==> src/rtl/cpu_pkg.sv <==
// Shared encodings for the CPU sequencer and the instruction decoder.
// Phase codes are fixed because the decoder consumes them directly.
package cpu_pkg;
  localparam int STATE_W = 2;
  localparam int CNT_W   = 16;

  localparam logic [STATE_W-1:0] ST_FETCH = 2'b00;
  localparam logic [STATE_W-1:0] ST_EXEC1 = 2'b10;
  localparam logic [STATE_W-1:0] ST_EXEC2 = 2'b01;
  localparam logic [STATE_W-1:0] ST_HALT  = 2'b11;

  function automatic logic is_active(input logic [STATE_W-1:0] s);
    return s != ST_HALT;
  endfunction
endpackage

==> src/rtl/cpu_sequencer_if.sv <==
// Control/status bundle between the sequencer and the rest of the CPU.
interface cpu_sequencer_if;
  import cpu_pkg::*;

  logic               run;
  logic               step;
  logic               mem_ready;
  logic               sm_extra;
  logic               halt_req;
  logic               stop;
  logic               irq;
  logic [STATE_W-1:0] state;
  logic               irq_ack;
  logic               halted;
  logic               fault;
  logic [CNT_W-1:0]   cycle_count;
  logic [CNT_W-1:0]   instr_count;

  modport master (
    output run, step, mem_ready, sm_extra, halt_req, stop, irq,
    input  state, irq_ack, halted, fault, cycle_count, instr_count
  );

  modport slave (
    input  run, step, mem_ready, sm_extra, halt_req, stop, irq,
    output state, irq_ack, halted, fault, cycle_count, instr_count
  );
endinterface

==> src/rtl/wrap_counter.sv <==
// Free-running wrap-around counter with synchronous clear (clear beats enable).
module wrap_counter #(
  parameter int WIDTH = 16
) (
  input  logic             clk,
  input  logic             clr,
  input  logic             en,
  output logic [WIDTH-1:0] count
);
  logic [WIDTH-1:0] count_d;
  logic [WIDTH-1:0] count_q;

  always_comb begin
    count_d = count_q;
    if (clr)     count_d = '0;
    else if (en) count_d = count_q + {{(WIDTH-1){1'b0}}, 1'b1};
  end

  always_ff @(posedge clk) begin
    count_q <= count_d;
  end

  assign count = count_q;
endmodule

==> src/rtl/cpu_sequencer.sv <==
// Instruction-phase sequencer: FETCH/EXEC1/EXEC2/HALT Moore FSM with
// single-step, halt request, interrupt acknowledge, fatal stop and counters.
module cpu_sequencer
  import cpu_pkg::*;
(
  input  logic           clock,
  input  logic           reset_n,
  cpu_sequencer_if.slave bus
);
  logic [STATE_W-1:0] state_d, state_q;
  logic               sstep_d, sstep_q;
  logic               hreq_d, hreq_q;
  logic               fault_d, fault_q;
  logic               irq_ack_d, irq_ack_q;
  logic               complete;
  logic               halt_now;
  logic               cyc_en;
  logic               instr_en;

  always_comb begin
    state_d   = state_q;
    sstep_d   = sstep_q;
    hreq_d    = hreq_q;
    fault_d   = fault_q;
    irq_ack_d = 1'b0;
    complete  = 1'b0;
    halt_now  = hreq_q;

    case (state_q)
      ST_HALT: begin
        if (bus.run && !fault_q) begin
          state_d = ST_FETCH;
          sstep_d = 1'b0;
        end else if (bus.step && !fault_q) begin
          state_d = ST_FETCH;
          sstep_d = 1'b1;
        end
      end
      ST_FETCH: begin
        if (bus.mem_ready) state_d = ST_EXEC1;
      end
      ST_EXEC1: begin
        // A halt request decoded here must survive into EXEC2 if the instruction needs it.
        halt_now = bus.halt_req;
        if (bus.sm_extra) begin
          state_d = ST_EXEC2;
          hreq_d  = bus.halt_req;
        end else begin
          complete = 1'b1;
        end
      end
      default: complete = 1'b1;
    endcase

    if (complete) begin
      hreq_d  = 1'b0;
      sstep_d = 1'b0;
      if (halt_now || sstep_q || !bus.run) begin
        state_d = ST_HALT;
      end else begin
        state_d   = ST_FETCH;
        irq_ack_d = bus.irq;
      end
    end

    // Fatal stop overrides everything, including a completion happening this cycle.
    if (bus.stop) begin
      state_d   = ST_HALT;
      fault_d   = 1'b1;
      irq_ack_d = 1'b0;
      hreq_d    = 1'b0;
      sstep_d   = 1'b0;
    end
  end

  always_ff @(posedge clock) begin
    if (!reset_n) begin
      state_q   <= ST_HALT;
      sstep_q   <= 1'b0;
      hreq_q    <= 1'b0;
      fault_q   <= 1'b0;
      irq_ack_q <= 1'b0;
    end else begin
      state_q   <= state_d;
      sstep_q   <= sstep_d;
      hreq_q    <= hreq_d;
      fault_q   <= fault_d;
      irq_ack_q <= irq_ack_d;
    end
  end

  assign cyc_en   = is_active(state_q);
  assign instr_en = complete && !bus.stop;

  wrap_counter #(.WIDTH(CNT_W)) u_cycle_cnt (
    .clk   (clock),
    .clr   (!reset_n),
    .en    (cyc_en),
    .count (bus.cycle_count)
  );

  wrap_counter #(.WIDTH(CNT_W)) u_instr_cnt (
    .clk   (clock),
    .clr   (!reset_n),
    .en    (instr_en),
    .count (bus.instr_count)
  );

  assign bus.state   = state_q;
  assign bus.halted  = (state_q == ST_HALT);
  assign bus.fault   = fault_q;
  assign bus.irq_ack = irq_ack_q;
endmodule

==> src/flat_wrapper.sv <==
// flat-port wrapper written by rule: the top's interface ports become plain ports
module cpu_sequencer_flat import cpu_pkg::*;
  (clock, reset_n, bus_run, bus_step, bus_mem_ready, bus_sm_extra, bus_halt_req, bus_stop, bus_irq, bus_state, bus_irq_ack, bus_halted, bus_fault, bus_cycle_count, bus_instr_count);
  cpu_sequencer_if bus_i ();
  input  logic clock;
  input  logic reset_n;
  input wire logic [$bits(bus_i.run)-1:0] bus_run;
  input wire logic [$bits(bus_i.step)-1:0] bus_step;
  input wire logic [$bits(bus_i.mem_ready)-1:0] bus_mem_ready;
  input wire logic [$bits(bus_i.sm_extra)-1:0] bus_sm_extra;
  input wire logic [$bits(bus_i.halt_req)-1:0] bus_halt_req;
  input wire logic [$bits(bus_i.stop)-1:0] bus_stop;
  input wire logic [$bits(bus_i.irq)-1:0] bus_irq;
  output wire logic [$bits(bus_i.state)-1:0] bus_state;
  output wire logic [$bits(bus_i.irq_ack)-1:0] bus_irq_ack;
  output wire logic [$bits(bus_i.halted)-1:0] bus_halted;
  output wire logic [$bits(bus_i.fault)-1:0] bus_fault;
  output wire logic [$bits(bus_i.cycle_count)-1:0] bus_cycle_count;
  output wire logic [$bits(bus_i.instr_count)-1:0] bus_instr_count;
  assign bus_i.run = bus_run;
  assign bus_i.step = bus_step;
  assign bus_i.mem_ready = bus_mem_ready;
  assign bus_i.sm_extra = bus_sm_extra;
  assign bus_i.halt_req = bus_halt_req;
  assign bus_i.stop = bus_stop;
  assign bus_i.irq = bus_irq;
  assign bus_state = bus_i.state;
  assign bus_irq_ack = bus_i.irq_ack;
  assign bus_halted = bus_i.halted;
  assign bus_fault = bus_i.fault;
  assign bus_cycle_count = bus_i.cycle_count;
  assign bus_instr_count = bus_i.instr_count;
  cpu_sequencer u_core (.clock(clock), .reset_n(reset_n), .bus(bus_i));
endmodule
==> config.mk <==
export PLATFORM = ihp-sg13g2
export DESIGN_NAME = cpu_sequencer_flat
export DESIGN_NICKNAME = d
export VERILOG_FILES = /design/src/rtl/cpu_pkg.sv /design/src/rtl/cpu_sequencer_if.sv /design/src/rtl/wrap_counter.sv /design/src/rtl/cpu_sequencer.sv /design/src/flat_wrapper.sv
export SDC_FILE = /design/constraint.sdc
export NUM_CORES = 1
export LEC_CHECK = 0
export BUFFER_PORTS_ARGS = -buffer_cell sg13g2_buf_4
export CAP_MARGIN = 10
export CELL_PAD_IN_SITES_DETAIL_PLACEMENT = 0
export CELL_PAD_IN_SITES_GLOBAL_PLACEMENT = 2
export CORE_ASPECT_RATIO = 1.5
export CORE_MARGIN = 20
export CORE_UTILIZATION = 36
export DETAILED_ROUTE_END_ITERATION = 12
export PLACE_DENSITY = 0.92
export SYNTH_ARGS = -nofsm -noshare
export SYNTH_HDL_FRONTEND = slang
export SYNTH_SLANG_ARGS = --single-unit
==> constraint.sdc <==
create_clock -name clock -period 1.3 [get_ports clock]
set_input_delay 0.065 -clock clock [delete_from_list [all_inputs] [get_ports clock]]
set_output_delay 0.065 -clock clock [all_outputs]
set_load 0.01 [all_outputs]
# --- After elaboration in Yosys (flattened, before gate mapping) ---
# Cells that the tools add are included.
word_totals:
  ff_bits: 38
  in_bits: 9
  out_inout_bits: 37
  wordCells: 47
op_classes:
  n_addsub: 2
  eq_ne: 6
  mux: 12
  bitwise: 2
  reduce_logical: 18
ops:
  columns: ["operator", "count"]
  rows:
  - ["$add 16x1->16 const B", 2]
  - ["$mux 2", 6]
  - ["$ne 3x2->1 const B", 2]
  - ["$pmux 2 s3", 1]
  - ["$eq 2x2->1 const B", 2]
  - ["$mux 1", 4]
  - ["$ne 4x1->1 const B", 1]
  - ["$reduce_and 2->1", 2]
  - ["$reduce_and 4->1", 1]
  - ["$reduce_bool 4->1", 1]
  - ["$reduce_or 2->1", 2]
  - ["$reduce_or 4->1", 1]
  - ["$logic_and 1x1->1", 3]
  - ["$logic_not 1->1", 3]
  - ["$reduce_or 3->1", 1]
  - ["$logic_not 2->1", 1]
  - ["$logic_or 1x1->1", 2]
  - ["$ne 2x2->1 const B", 1]
  - ["$not 1->1", 2]
  - ["$pmux 1 s2", 1]
  - ["$reduce_bool 2->1", 1]

# --- Depth between registers and ports, before layout ---
# Gate-level depths: netlist (run 1).
depth:
  depth_word: 6
  ltp_mapped: 6
  ltp_nobuf: 5

# --- By module ---
# A second synthesis (run 1) with hierarchy kept.
unflattened:
  hier_cells: 202
  hier_area_um2: 3501.8
by_module_without_submodules:
  columns: ["mod", "n_inst", "cells_each", "area_per_inst_um2", "seq_area_each_um2"]
  rows:
  - ["wrap_counter", 2, 80, 1437.0, 783.8]
  - ["cpu_sequencer", 1, 42, 627.7, 293.9]

# --- Least setup slack after synthesis (run 1) ---
# OpenSTA, ideal clock, no wires.
synth_path:
  path_type: "reg-to-reg"
  startpoint: "register u_core.u_instr_cnt.count_q[6], in the netlist u_core.u_instr_cnt.count[6]"
  endpoint: "register u_core.u_instr_cnt.count_q[15], in the netlist u_core.u_instr_cnt.count[15]"
  setup_time_ns: 0.122
  arrival_time_ns: 0.936
  required_time_ns: 1.178
  slack_ns: 0.243
  stages_incl_launch_ff: 5
  path_buffers: 0
  synth_period_minus_slack_ns: 1.057
  path_cell_list: "dfrbpq_1 -> and4_1 -> nand4_1 -> nor4_1 -> mux2_1"
synth_via:
  elab_chain_cells: 1
synth_rtl:
  columns: ["item", "line_no", "rtl"]
  rows:
  - ["from (decl)", "wrap_counter.sv:11", "logic [WIDTH-1:0] count_q;"]
  - ["from (signal assigned)", "wrap_counter.sv:20", "count_q <= count_d;"]
  - ["$add 16x1->16", "wrap_counter.sv:16", "else if (en) count_d = count_q + {{(WIDTH-1){1'b0}}, 1'b1};"]
# Every way passes these cells.
# A chain may end at the register's enable or synchronous reset.

# --- Worst setup path after layout (run 1) ---
# Ends and elaborated chain as after synthesis.

==> results.tsv, run 1 <==
metric	value	unit
status	finished clean	
drive_gt1_share	18.43	%
setup.worst_path.start_class	flip-flop	
hold_viol_final	0	
r2r_start	u_core.u_instr_cnt.count[6]	
rsz0062_at_grt	no	
drc_errors	0	
num_antenna_cells	0	
fmax	0.8550	GHz
cts_buffer_depth	2	
fin_ws	0.1303	ns
nets	340	
cp_num_buf_inv	0	
yosysWarnings	1	
multi_input_area	0.001755	mm²
slowest_stage	dfrbpq_1	
hold_path.class	input port to flip-flop	
switching_share	16.07	%
fp.dieW	123.8	µm
drv_fanout	0	
cts_tree	done	
cellLeakagePower	341.5	nW
synth_cell_types	30	
startpoint	u_core.u_instr_cnt.count[6]	
layout_commonest_cell	buf_4	
peakVddDrop	0.004689	V
track_usage	4.851	%
dieArea	0.02052	mm²
max_slew.worst_pin.slew	0.2534	ns
slowest_delay	0.24	ns
overflow	0	
p_total	2.285	mW
relSlewSlack	89.89	%
r2r-end	u_core.u_instr_cnt.count[15]	
synth_area	0.003794	mm²
holdPathEnd	u_core.bus.fault	
ys_seq_area_share	49.07	%
grt_max_degree	9	
clock-sinks	38	
start_util	37.55	%
nWellTaps	0	
area_growth	29.65	%
ant_nets	0	
drt-total-wl	6743	µm
cp.depth	4	
setup_tns	0	ns
wl_per_cell	20.37	µm
fin_crit_sh	89.97	%
hold_depth	3	
hpwl	5371	µm
arrival	1.28	ns
path_class	flip-flop to flip-flop	
cts-root-buf	buf_4	
seqPwrFrac	70.3	%
ios	46	
fillers	637	
cap_viol_max_count	0	
fp-row-count	32	
die_h	165.7	µm
grt_pass1_vias	1775	
worstHoldStart	bus_stop	
syn-instance-count	230	
drtIter0Drc	56	
cp_data_required_time	1.41	ns
switching_power	0.3671	mW
grt_pass1_wl	10940	µm
finalSetupViolations	0	
syn_avg_cell_area	16.50	µm²
cts.htree.levels	3	
dp_worst_setup_slack	0.1213	ns
clk_latency	0.22	ns
numCtsBuffers	9	
ys_ff_latch	38	
place_congestion	0.5141	
crit_chain	and4_1 -> nand4_1 -> nor4_1 -> mux2_1	
clk_pin_slew	0.04	ns
stdcell_area	0.004919	mm²
area.sequential	0.001862	mm²
skew	0.003429	ns
p_clk_share	23.1	%
final_cell_mix	54 x buf_4, 38 x dfrbpq_1, 38 x tiehi, 36 x nor2_1, 18 x mux2_1	
io_buffers	45	
viasPerCell	5.172	
drv_slew	0	
post_dp_cell_area	0.004745	mm²
antenna_found_initial	0	
core-area	0.01010	mm²
p_comb_share	6.6	%
firstDrtPassIters	4	
via_count	1712	
critPathTopFamily	simple AND/OR/NAND/NOR gates	
cp-end-kind	flip-flop	
reg2reg_depth	4	
intPower	1.918	mW
synth_ff_type	dfrbpq_1	
post_cts_resized	0	
rrSetupSlack	0.13	ns
min_period	1.170	ns
critPathMaxFanout	5	
pwr_density_cell	464.6	mW/mm²
==> layout make-up <==
type / instances / share of cell area, %
Sequential cell: 38 / 37.85
Timing Repair Buffer: 63 / 16.41
Inverter: 14 / 1.586
Tie cell: 38 / 5.607
Clock buffer: 9 / 2.656
Clock inverter: 2 / 0.2213
Multi-Input combinational cell: 167 / 35.67
==> power groups by stage <==
| stage | Combinational (mW) | Clock [mW] | Sequential (mW) |
|---|---|---|---|
| after floorplan | 0.0842 | 0 | 1.63 |
| after global placement | 0.146 | 0 | 1.63 |
| after detailed placement | 0.146 | 0 | 1.63 |
| after CTS | 0.149 | 0.560 | 1.61 |
| after global routing | 0.169 | 0.601 | 1.61 |
| final | 0.150 | 0.528 | 1.61 |
==> registers in the layout, indices dropped and copies added, names as in the netlist <==
| register | flops |
|---|---|
| u_core.u_cycle_cnt.count | 16 |
| u_core.u_instr_cnt.count | 16 |
| u_core.bus.state | 2 |
| u_core.bus.fault | 1 |
| u_core.bus.irq_ack | 1 |
| u_core.hreq_q | 1 |
| u_core.sstep_q | 1 |
==> synthesized netlist by cell type (5+ instances only) <==
cell | count | share of area (%)
buf_1 | 5 | 0.96
a21oi_1 | 8 | 1.9
nand3_1 | 8 | 1.9
nand4_1 | 5 | 1.4
dfrbpq_1 | 38 | 49
nand2b_1 | 5 | 1.2
nor4_1 | 5 | 1.4
o21ai_1 | 11 | 2.6
or3_1 | 6 | 2.0
xnor2_1 | 7 | 2.7
nor2_1 | 36 | 6.9
and2_1 | 17 | 4.1
mux2_1 | 18 | 8.6
nand2_1 | 11 | 2.1
nor3_1 | 9 | 2.2
inv_1 | 13 | 1.9
==> kinds of logic after synthesis <==
family / share of synthesized area, %
simple gates: 27.69
other cells: 0.1913
flops: 49.07
mux: 8.609
buf+inv: 4.496
xor+xnor: 3.826
compound gates: 6.119
==> worst max path at each step <==
stage	endpoint	slack, ns
final	u_core.u_instr_cnt.count[15]	0.13
after global routing	u_core.u_instr_cnt.count[15]	0.03
after CTS	u_core.u_instr_cnt.count[15]	0.11
after floorplan	u_core.u_instr_cnt.count[15]	0.24
after global placement	u_core.u_instr_cnt.count[15]	0.14
after detailed placement	u_core.u_instr_cnt.count[15]	0.12
==> stage by stage <==
step | hold WS (ns) | std cells | utilization, %
6_report | 0.04293 | 331 | 48.69
2_1_floorplan | 0.1494 | 267 | -
5_1_grt | 0.01904 | 331 | 48.69
4_1_cts | 0.006908 | 330 | 48.53
3_3_place_gp | 0.2174 | 318 | 46.96
3_5_place_dp | 0.2225 | 318 | 46.96
==> worst min-delay path, stage by stage <==
cell,delay (ns)
buf_4,0.06
o21ai_1,0.08
inv_1,0.03
==> per-layer routing <==
| metal | GRT usage, % | vias up | routed length (µm) | share of wire, % |
|---|---|---|---|---|
| Metal1 | - | 979 | - | - |
| Metal2 | 12.86 | 725 | 3890 | 58 |
| Metal3 | 7.227 | 8 | 2808 | 42 |
| Metal4 | 0 | 0 | 44 | 0.65 |
| Metal5 | 0 | - | 0 | 0 |
==> repair_timing <==
item                                   4_1_cts  5_1_grt
setup buffers                                0        0
hold buffers                                 1        1
endpoints found under the hold margin        1        1
Power figures use the tool's default switching activity.
==> run 2, diff against run 1 <==
- ABC_AREA: not set -> 1
- CORE_UTILIZATION: 36 -> 34
- PLACE_DENSITY: 0.92 -> 0.91
==> results.tsv, run 2 <==
metric	value	unit	change
status	finished clean		
drv_slew	0		unchanged
yosys.area.top_type_share	57.48	%	+8.4 points
hpwl	4961	µm	-7.6%
overflow	0		unchanged
drv_fanout	0		unchanged
cp_data_required_time	1.41	ns	about the same
synth-xor-area-share	0.4482	%	-3.4 points
rrSetupSlack	0.01	ns	-0.12 ns
grt_pass1_wl	9741	µm	-11%
use_metal4	0	%	unchanged
fillers	555		-13%
max_slew.worst_pin.slew	0.1659	ns	-0.08747 ns
finalSetupViolations	0		unchanged
crit_chain	nand2_2 -> inv_4 -> nor3_2 -> nand4_1 -> nor3_2 -> nand4_1 -> buf_4 -> nor3_2 -> nand3_1 -> nand2_1 -> nor2b_2		
synth_cell_types	23		-23%
use_metal2	12.11	%	-0.75 points
pwr_density_cell	475.6	mW/mm²	+2.4%
cts.htree.levels	3		unchanged
rsz0062_at_grt	yes		
dp_worst_setup_slack	-0.007555	ns	-0.1289 ns
grt_busiest_layer	Metal2		
setup_tns	0	ns	unchanged
synthTopCellsByArea	dfrbpq_1 57%, nor2_1 9.0%, nor3_1 8.7%, inv_1 4.9%, nand2_1 3.8%		
cap_viol_max_count	0		unchanged
io_buffers	45		unchanged
fin_ws	0.01377	ns	-0.1166 ns
area_growth	50.14	%	
arrival	1.40	ns	+0.12 ns
path_class	flip-flop to flip-flop		
hold_viol_final	0		unchanged
hold_path.class	input port to flip-flop		
reg2reg_depth	11		+7
dieArea	0.01909	mm²	-6.9%
setup.worst_path.start_class	flip-flop		
core-area	0.008981	mm²	-11%
fmax	0.7775	GHz	-9.1%
clk_pin_slew	0.04	ns	about the same
synth_top_area_cell	dfrbpq_1		
skew	0.005992	ns	+0.002563 ns
cts_buffer_depth	2		unchanged
slowest_delay	0.20	ns	-0.04 ns
fin_crit_sh	98.94	%	+9.0 points
firstDrtPassIters	4		unchanged
synth_comb_area_leader	simple AND/OR/NAND/NOR gates		
muxShareOfSynthArea	0	%	-8.6 points
r2r_start	u_core.bus.state[0]		
cts_tree	done		
yosysWarnings	1		unchanged
synthTopCellsByCount	40 x nor2_1, 38 x dfrbpq_1, 31 x nor3_1		
nets	362		+6.5%
clock-sinks	38		unchanged
drt-total-wl	6081	µm	-9.8%
r2r-end	u_core.u_cycle_cnt.count[15]		
grt_pass1_vias	1679		-5.4%
cellLeakagePower	274.6	nW	-20%
ys_seq_area_share	57.48	%	+8.4 points
critPathMaxFanout	4		-1
p_total	2.312	mW	+1.2%
relSlewSlack	93.38	%	+3.5 points
slowest_stage	dfrbpq_2		
cp-end-kind	flip-flop		
drc_errors	0		unchanged
syn-instance-count	206		-10%
holdPathEnd	u_core.bus.fault		
clk_latency	0.22	ns	about the same
cts-root-buf	buf_4		
synth_compound_area_share	2.856	%	-3.3 points
num_antenna_cells	0		unchanged
start_util	36.06	%	-1.5 points
peakVddDrop	0.004602	V	-1.8%
min_period	1.286	ns	+0.1166 ns
track_usage	4.691	%	-0.16 points
drive_gt1_share	27.37	%	+8.9 points
wl_per_cell	16.99	µm	-17%
nWellTaps	0		unchanged
fp-row-count	30		-6.3%
synth.most_common_cell	nor2_1		
grt_max_degree	9		unchanged
viasPerCell	4.483		-13%
cp_common_cell	nor3_2		
hold_depth	3		unchanged
ios	46		unchanged
via_count	1605		-6.3%
final_core_util	54.14	%	+5.5 points
synth_simple_gate_area_share	33.11	%	+5.4 points
numCtsBuffers	9		unchanged
drtIter0Drc	52		-7.1%
synth_ff_type	dfrbpq_1		
fp.dieW	119.7	µm	-3.3%
ys_ff_latch	38		unchanged
final_cell_mix	55 x buf_4, 55 x buf_1, 38 x tiehi, 35 x nor2_1, 34 x dfrbpq_1		
antenna_found_initial	0		unchanged
die_h	159.5	µm	-3.7%
ant_nets	0		unchanged
place_congestion	0.4945		-3.8%
worstHoldStart	bus_stop		
grt.metal3_usage	7.182	%	-0.045 points
synth_area	0.003239	mm²	-15%
syn_avg_cell_area	15.72	µm²	-4.7%
## run 2: changes by cell type after synthesis, sizes merged, moves of 4 or more
cell and change:
nor2b +8, nor3 +26, and4 -4, xnor2 -7, nor4 -7, inv +16
o21ai -7, and2 -16, mux2 -18, nor2 +5, buf -7, nand2 +9
or3 -6
## run 2: per-stage QoR
step	hold slack (ns)	cells	cell area (µm²)
2_1_floorplan	0.1524	243	3514
3_3_place_gp	0.2374	329	4476
3_5_place_dp	0.2447	329	4476
4_1_cts	0.0002651	355	4756
5_1_grt	0.04694	358	4863
6_report	0.05525	358	4863
## run 2: final cells by class
cell class / count / area (µm²) / share of cell area (%)
inverters: 30 / 174.2 / 3.582
clock buffers: 14 / 166.9 / 3.433
multi-input cells: 134 / 1266 / 26.04
repair buffers: 102 / 1100 / 22.61
tie cells: 38 / 275.8 / 5.672
flip-flops and latches: 38 / 1869 / 38.43
clock inverters: 2 / 10.89 / 0.2239
## run 2: timing repair
action,4_1_cts,5_1_grt
endpoints found under the hold margin,0,4
setup endpoints to repair,5,14
pin swaps,5,7
hold buffers,0,2
setup buffers,10,1
gates resized for setup,9,16
## run 2: worst max path at each step
stage	from	end	slack (ns)
2_1_floorplan	u_core.bus.state[0]	u_core.u_cycle_cnt.count[15]	-0.09
3_3_place_gp	u_core.bus.state[1]	u_core.u_instr_cnt.count[11]	0.004
3_5_place_dp	u_core.bus.state[0]	u_core.u_instr_cnt.count[11]	-0.008
4_1_cts	u_core.bus.state[0]	u_core.u_cycle_cnt.count[15]	-0.01
5_1_grt	u_core.bus.state[0]	u_core.u_cycle_cnt.count[15]	-0.08
6_report	u_core.bus.state[0]	u_core.u_cycle_cnt.count[15]	0.01
## run 2: logic make-up after synthesis
group / count (synthesis)
AOI/OAI and AO/OA: 10
DFF: 38
buffers and inverters: 33
other: 1
xor gates and xnor gates: 1
and+or+nand+nor: 123
## run 2: power by group
| part | switching, mW | internal (mW) |
|---|---|---|
| registers | 0.00615 | 1.59 |
| clock network | 0.267 | 0.301 |
| logic | 0.0772 | 0.0663 |
| total | 0.350 | 1.96 |
## run 2: critical path: cells and delay by family, from the launching register on
family	cells	cell delay (ns)
buffers and inverters	2	0.15
flip-flops	1	0.20
AND/OR/NAND/NOR	9	0.84
## run 2: per-layer routing
layer	share of wire [%]	routed length, µm
Metal5	0	0
Metal4	0.81	49
Metal3	40	2441
Metal2	59	3590
==> run 3, diff against run 2 <==
- ABC_AREA: 1 -> 0
- CORE_UTILIZATION: 34 -> 39
- PLACE_DENSITY: 0.91 -> 0.95
- clock period: 1.3 -> 1.7 ns (I/O delays scaled with it)
==> results.tsv, run 3 (synthesized netlist as in run 1, its figures left out) <==
metric	value	unit	change
path_class	flip-flop to flip-flop		
wl_per_cell	21.39	µm	+26%
grt_pass1_vias	1726		+2.8%
hold_buffers	1		+1
grt_pass1_wl	11180	µm	+15%
cts_tree	done		
firstDrtPassIters	4		unchanged
seqPwrFrac	70.5	%	+1.3 points
drv_fanout	0		unchanged
reg2reg_depth	5		-6
hold_depth	3		unchanged
critPathMaxFanout	8		+4
overflow	0		unchanged
intPower	1.464	mW	-25%
worstHoldStart	bus_stop		
cp-end-kind	flip-flop		
nets	336		-7.2%
slowest_delay	0.25	ns	+0.05 ns
setup.worst_path.start_class	flip-flop		
rrSetupSlack	0.43	ns	+0.42 ns
pwr_density_cell	357.1	mW/mm²	-25%
grt_max_degree	9		unchanged
fin_crit_sh	74.59	%	-24 points
hold_viol_final	0		unchanged
setup_tns	0	ns	unchanged
p_comb_share	6.5	%	+0.3 points
io_buffers	45		unchanged
final_cell_mix	54 x buf_4, 38 x dfrbpq_1, 38 x tiehi, 36 x nor2_1, 18 x mux2_1		
skew	0.003719	ns	-0.002272 ns
hold_path.class	input port to flip-flop		
cts.htree.levels	3		unchanged
p_total	1.742	mW	-25%
ant_nets	0		unchanged
clk_latency	0.23	ns	about the same
post_cts_resized	0		-9
die_h	160.8	µm	+0.79%
clk_pin_slew	0.04	ns	about the same
dieArea	0.01938	mm²	+1.5%
numCtsBuffers	9		unchanged
relSlewSlack	86.90	%	-6.5 points
drt-total-wl	6995	µm	+15%
finalSetupViolations	0		unchanged
switching_power	0.2777	mW	-21%
antenna_found_initial	0		unchanged
holdPathEnd	u_core.bus.fault		
start_util	40.39	%	+4.3 points
drtIter0Drc	60		+15%
cts_buffer_depth	2		unchanged
cellLeakagePower	303.1	nW	+10%
cp_num_buf_inv	1		-1
via_count	1693		+5.5%
crit_chain	nor2_1 -> a22oi_1 -> buf_1 -> nor3_1 -> mux2_1		
drive_gt1_share	18.04	%	-9.3 points
area_growth	28.55	%	
fp.dieW	120.5	µm	+0.70%
arrival	1.39	ns	about the same
p_clk_share	23.0	%	-1.6 points
switching_share	15.94	%	+0.79 points
fmax	0.7886	GHz	+1.4%
r2r_start	u_core.bus.state[0]		
rsz0062_at_grt	no		
cap_viol_max_count	0		unchanged
hpwl	5624	µm	+13%
min_period	1.268	ns	-0.01815 ns
viasPerCell	5.177		+15%
layout_commonest_cell	buf_4		
core-area	0.009393	mm²	+4.6%
num_antenna_cells	0		unchanged
fp-row-count	31		+3.3%
cp_data_required_time	1.82	ns	+0.41 ns
peakVddDrop	0.001975	V	-57%
slowest_stage	a22oi_1		
status	finished clean		
nWellTaps	0		unchanged
clock-sinks	38		unchanged
post-cts-setup-buffers	0		-10
critPathTopFamily	simple AND/OR/NAND/NOR gates		
ios	46		unchanged
max_slew.worst_pin.slew	0.3284	ns	+0.1625 ns
drv_slew	0		unchanged
r2r-end	u_core.u_instr_cnt.count[4]		
drc_errors	0		unchanged
cts-root-buf	buf_4		
track_usage	5.401	%	+0.71 points
place_congestion	0.5004		+1.2%
run 3: cell count changes in the layout (fill, tap and decap cells not counted), moves of 6 or more:
| cell | before | now |
|---|---|---|
| mux2_1 | 0 | 18 |
| or3_1 | 0 | 6 |
| nor2_2 | 6 | 0 |
| and2_1 | 1 | 17 |
| inv_1 | 28 | 15 |
| nor2b_2 | 6 | 0 |
| buf_1 | 55 | 12 |
| o21ai_1 | 4 | 11 |
| nand2_2 | 9 | 1 |
| nor3_1 | 26 | 9 |
| nor3_2 | 9 | 0 |
| xnor2_1 | 0 | 7 |
run 3: metal layers:
layer | wire length, µm | global-route usage, %
Metal5 | 0 | 0
Metal4 | 23 | 0
Metal3 | 2765 | 7.427
Metal2 | 4206 | 15.02
run 3: power groups by stage:
stage | sequential [mW] | clock [mW] | combinational [mW]
2_1_floorplan | 1.24 | 0 | 0.0644
3_3_place_gp | 1.24 | 0 | 0.111
3_5_place_dp | 1.24 | 0 | 0.112
4_1_cts | 1.23 | 0.421 | 0.114
5_1_grt | 1.23 | 0.461 | 0.126
6_report | 1.23 | 0.400 | 0.113
run 3: final cells by class:
| cell class | count | area (µm²) |
|---|---|---|
| fill | 570 | 4516 |
| clock inverter | 2 | 10.89 |
| clock buffer | 9 | 130.6 |
| sequential | 38 | 1862 |
| tie | 38 | 275.8 |
| inverter | 14 | 78.02 |
| multi-input combinational | 167 | 1755 |
| timing repair buffer | 59 | 765.7 |
run 3: worst max-delay path by stage:
stage                                startpoint                      endpoint  depth (start not counted)
detailed placement          u_core.bus.state[0]   u_core.u_instr_cnt.count[4]                          5
global placement    u_core.u_instr_cnt.count[1]  u_core.u_instr_cnt.count[15]                          5
CTS                         u_core.bus.state[0]   u_core.u_instr_cnt.count[4]                          5
finish                      u_core.bus.state[0]   u_core.u_instr_cnt.count[4]                          5
floorplan           u_core.u_instr_cnt.count[6]  u_core.u_instr_cnt.count[15]                          4
global route        u_core.u_instr_cnt.count[1]  u_core.u_instr_cnt.count[15]                          5
run 3: per-stage QoR:
stage	cell area [µm²]	instances	worst slack, ns	util [%]	hold WS, ns
global route	4877	327	0.3419	51.92	0.04581
global placement	4719	315	0.4666	50.24	0.2358
floorplan	4062	267	0.6426	-	0.1694
detailed placement	4719	315	0.4473	50.24	0.2383
CTS	4877	327	0.4377	51.92	0.05940
finish	4877	327	0.4319	51.92	0.06791
run 3: tightest hold or removal path, cell delays in order:
cell     delay (ns)
buf_4          0.06
o21ai_1        0.08
inv_1          0.03
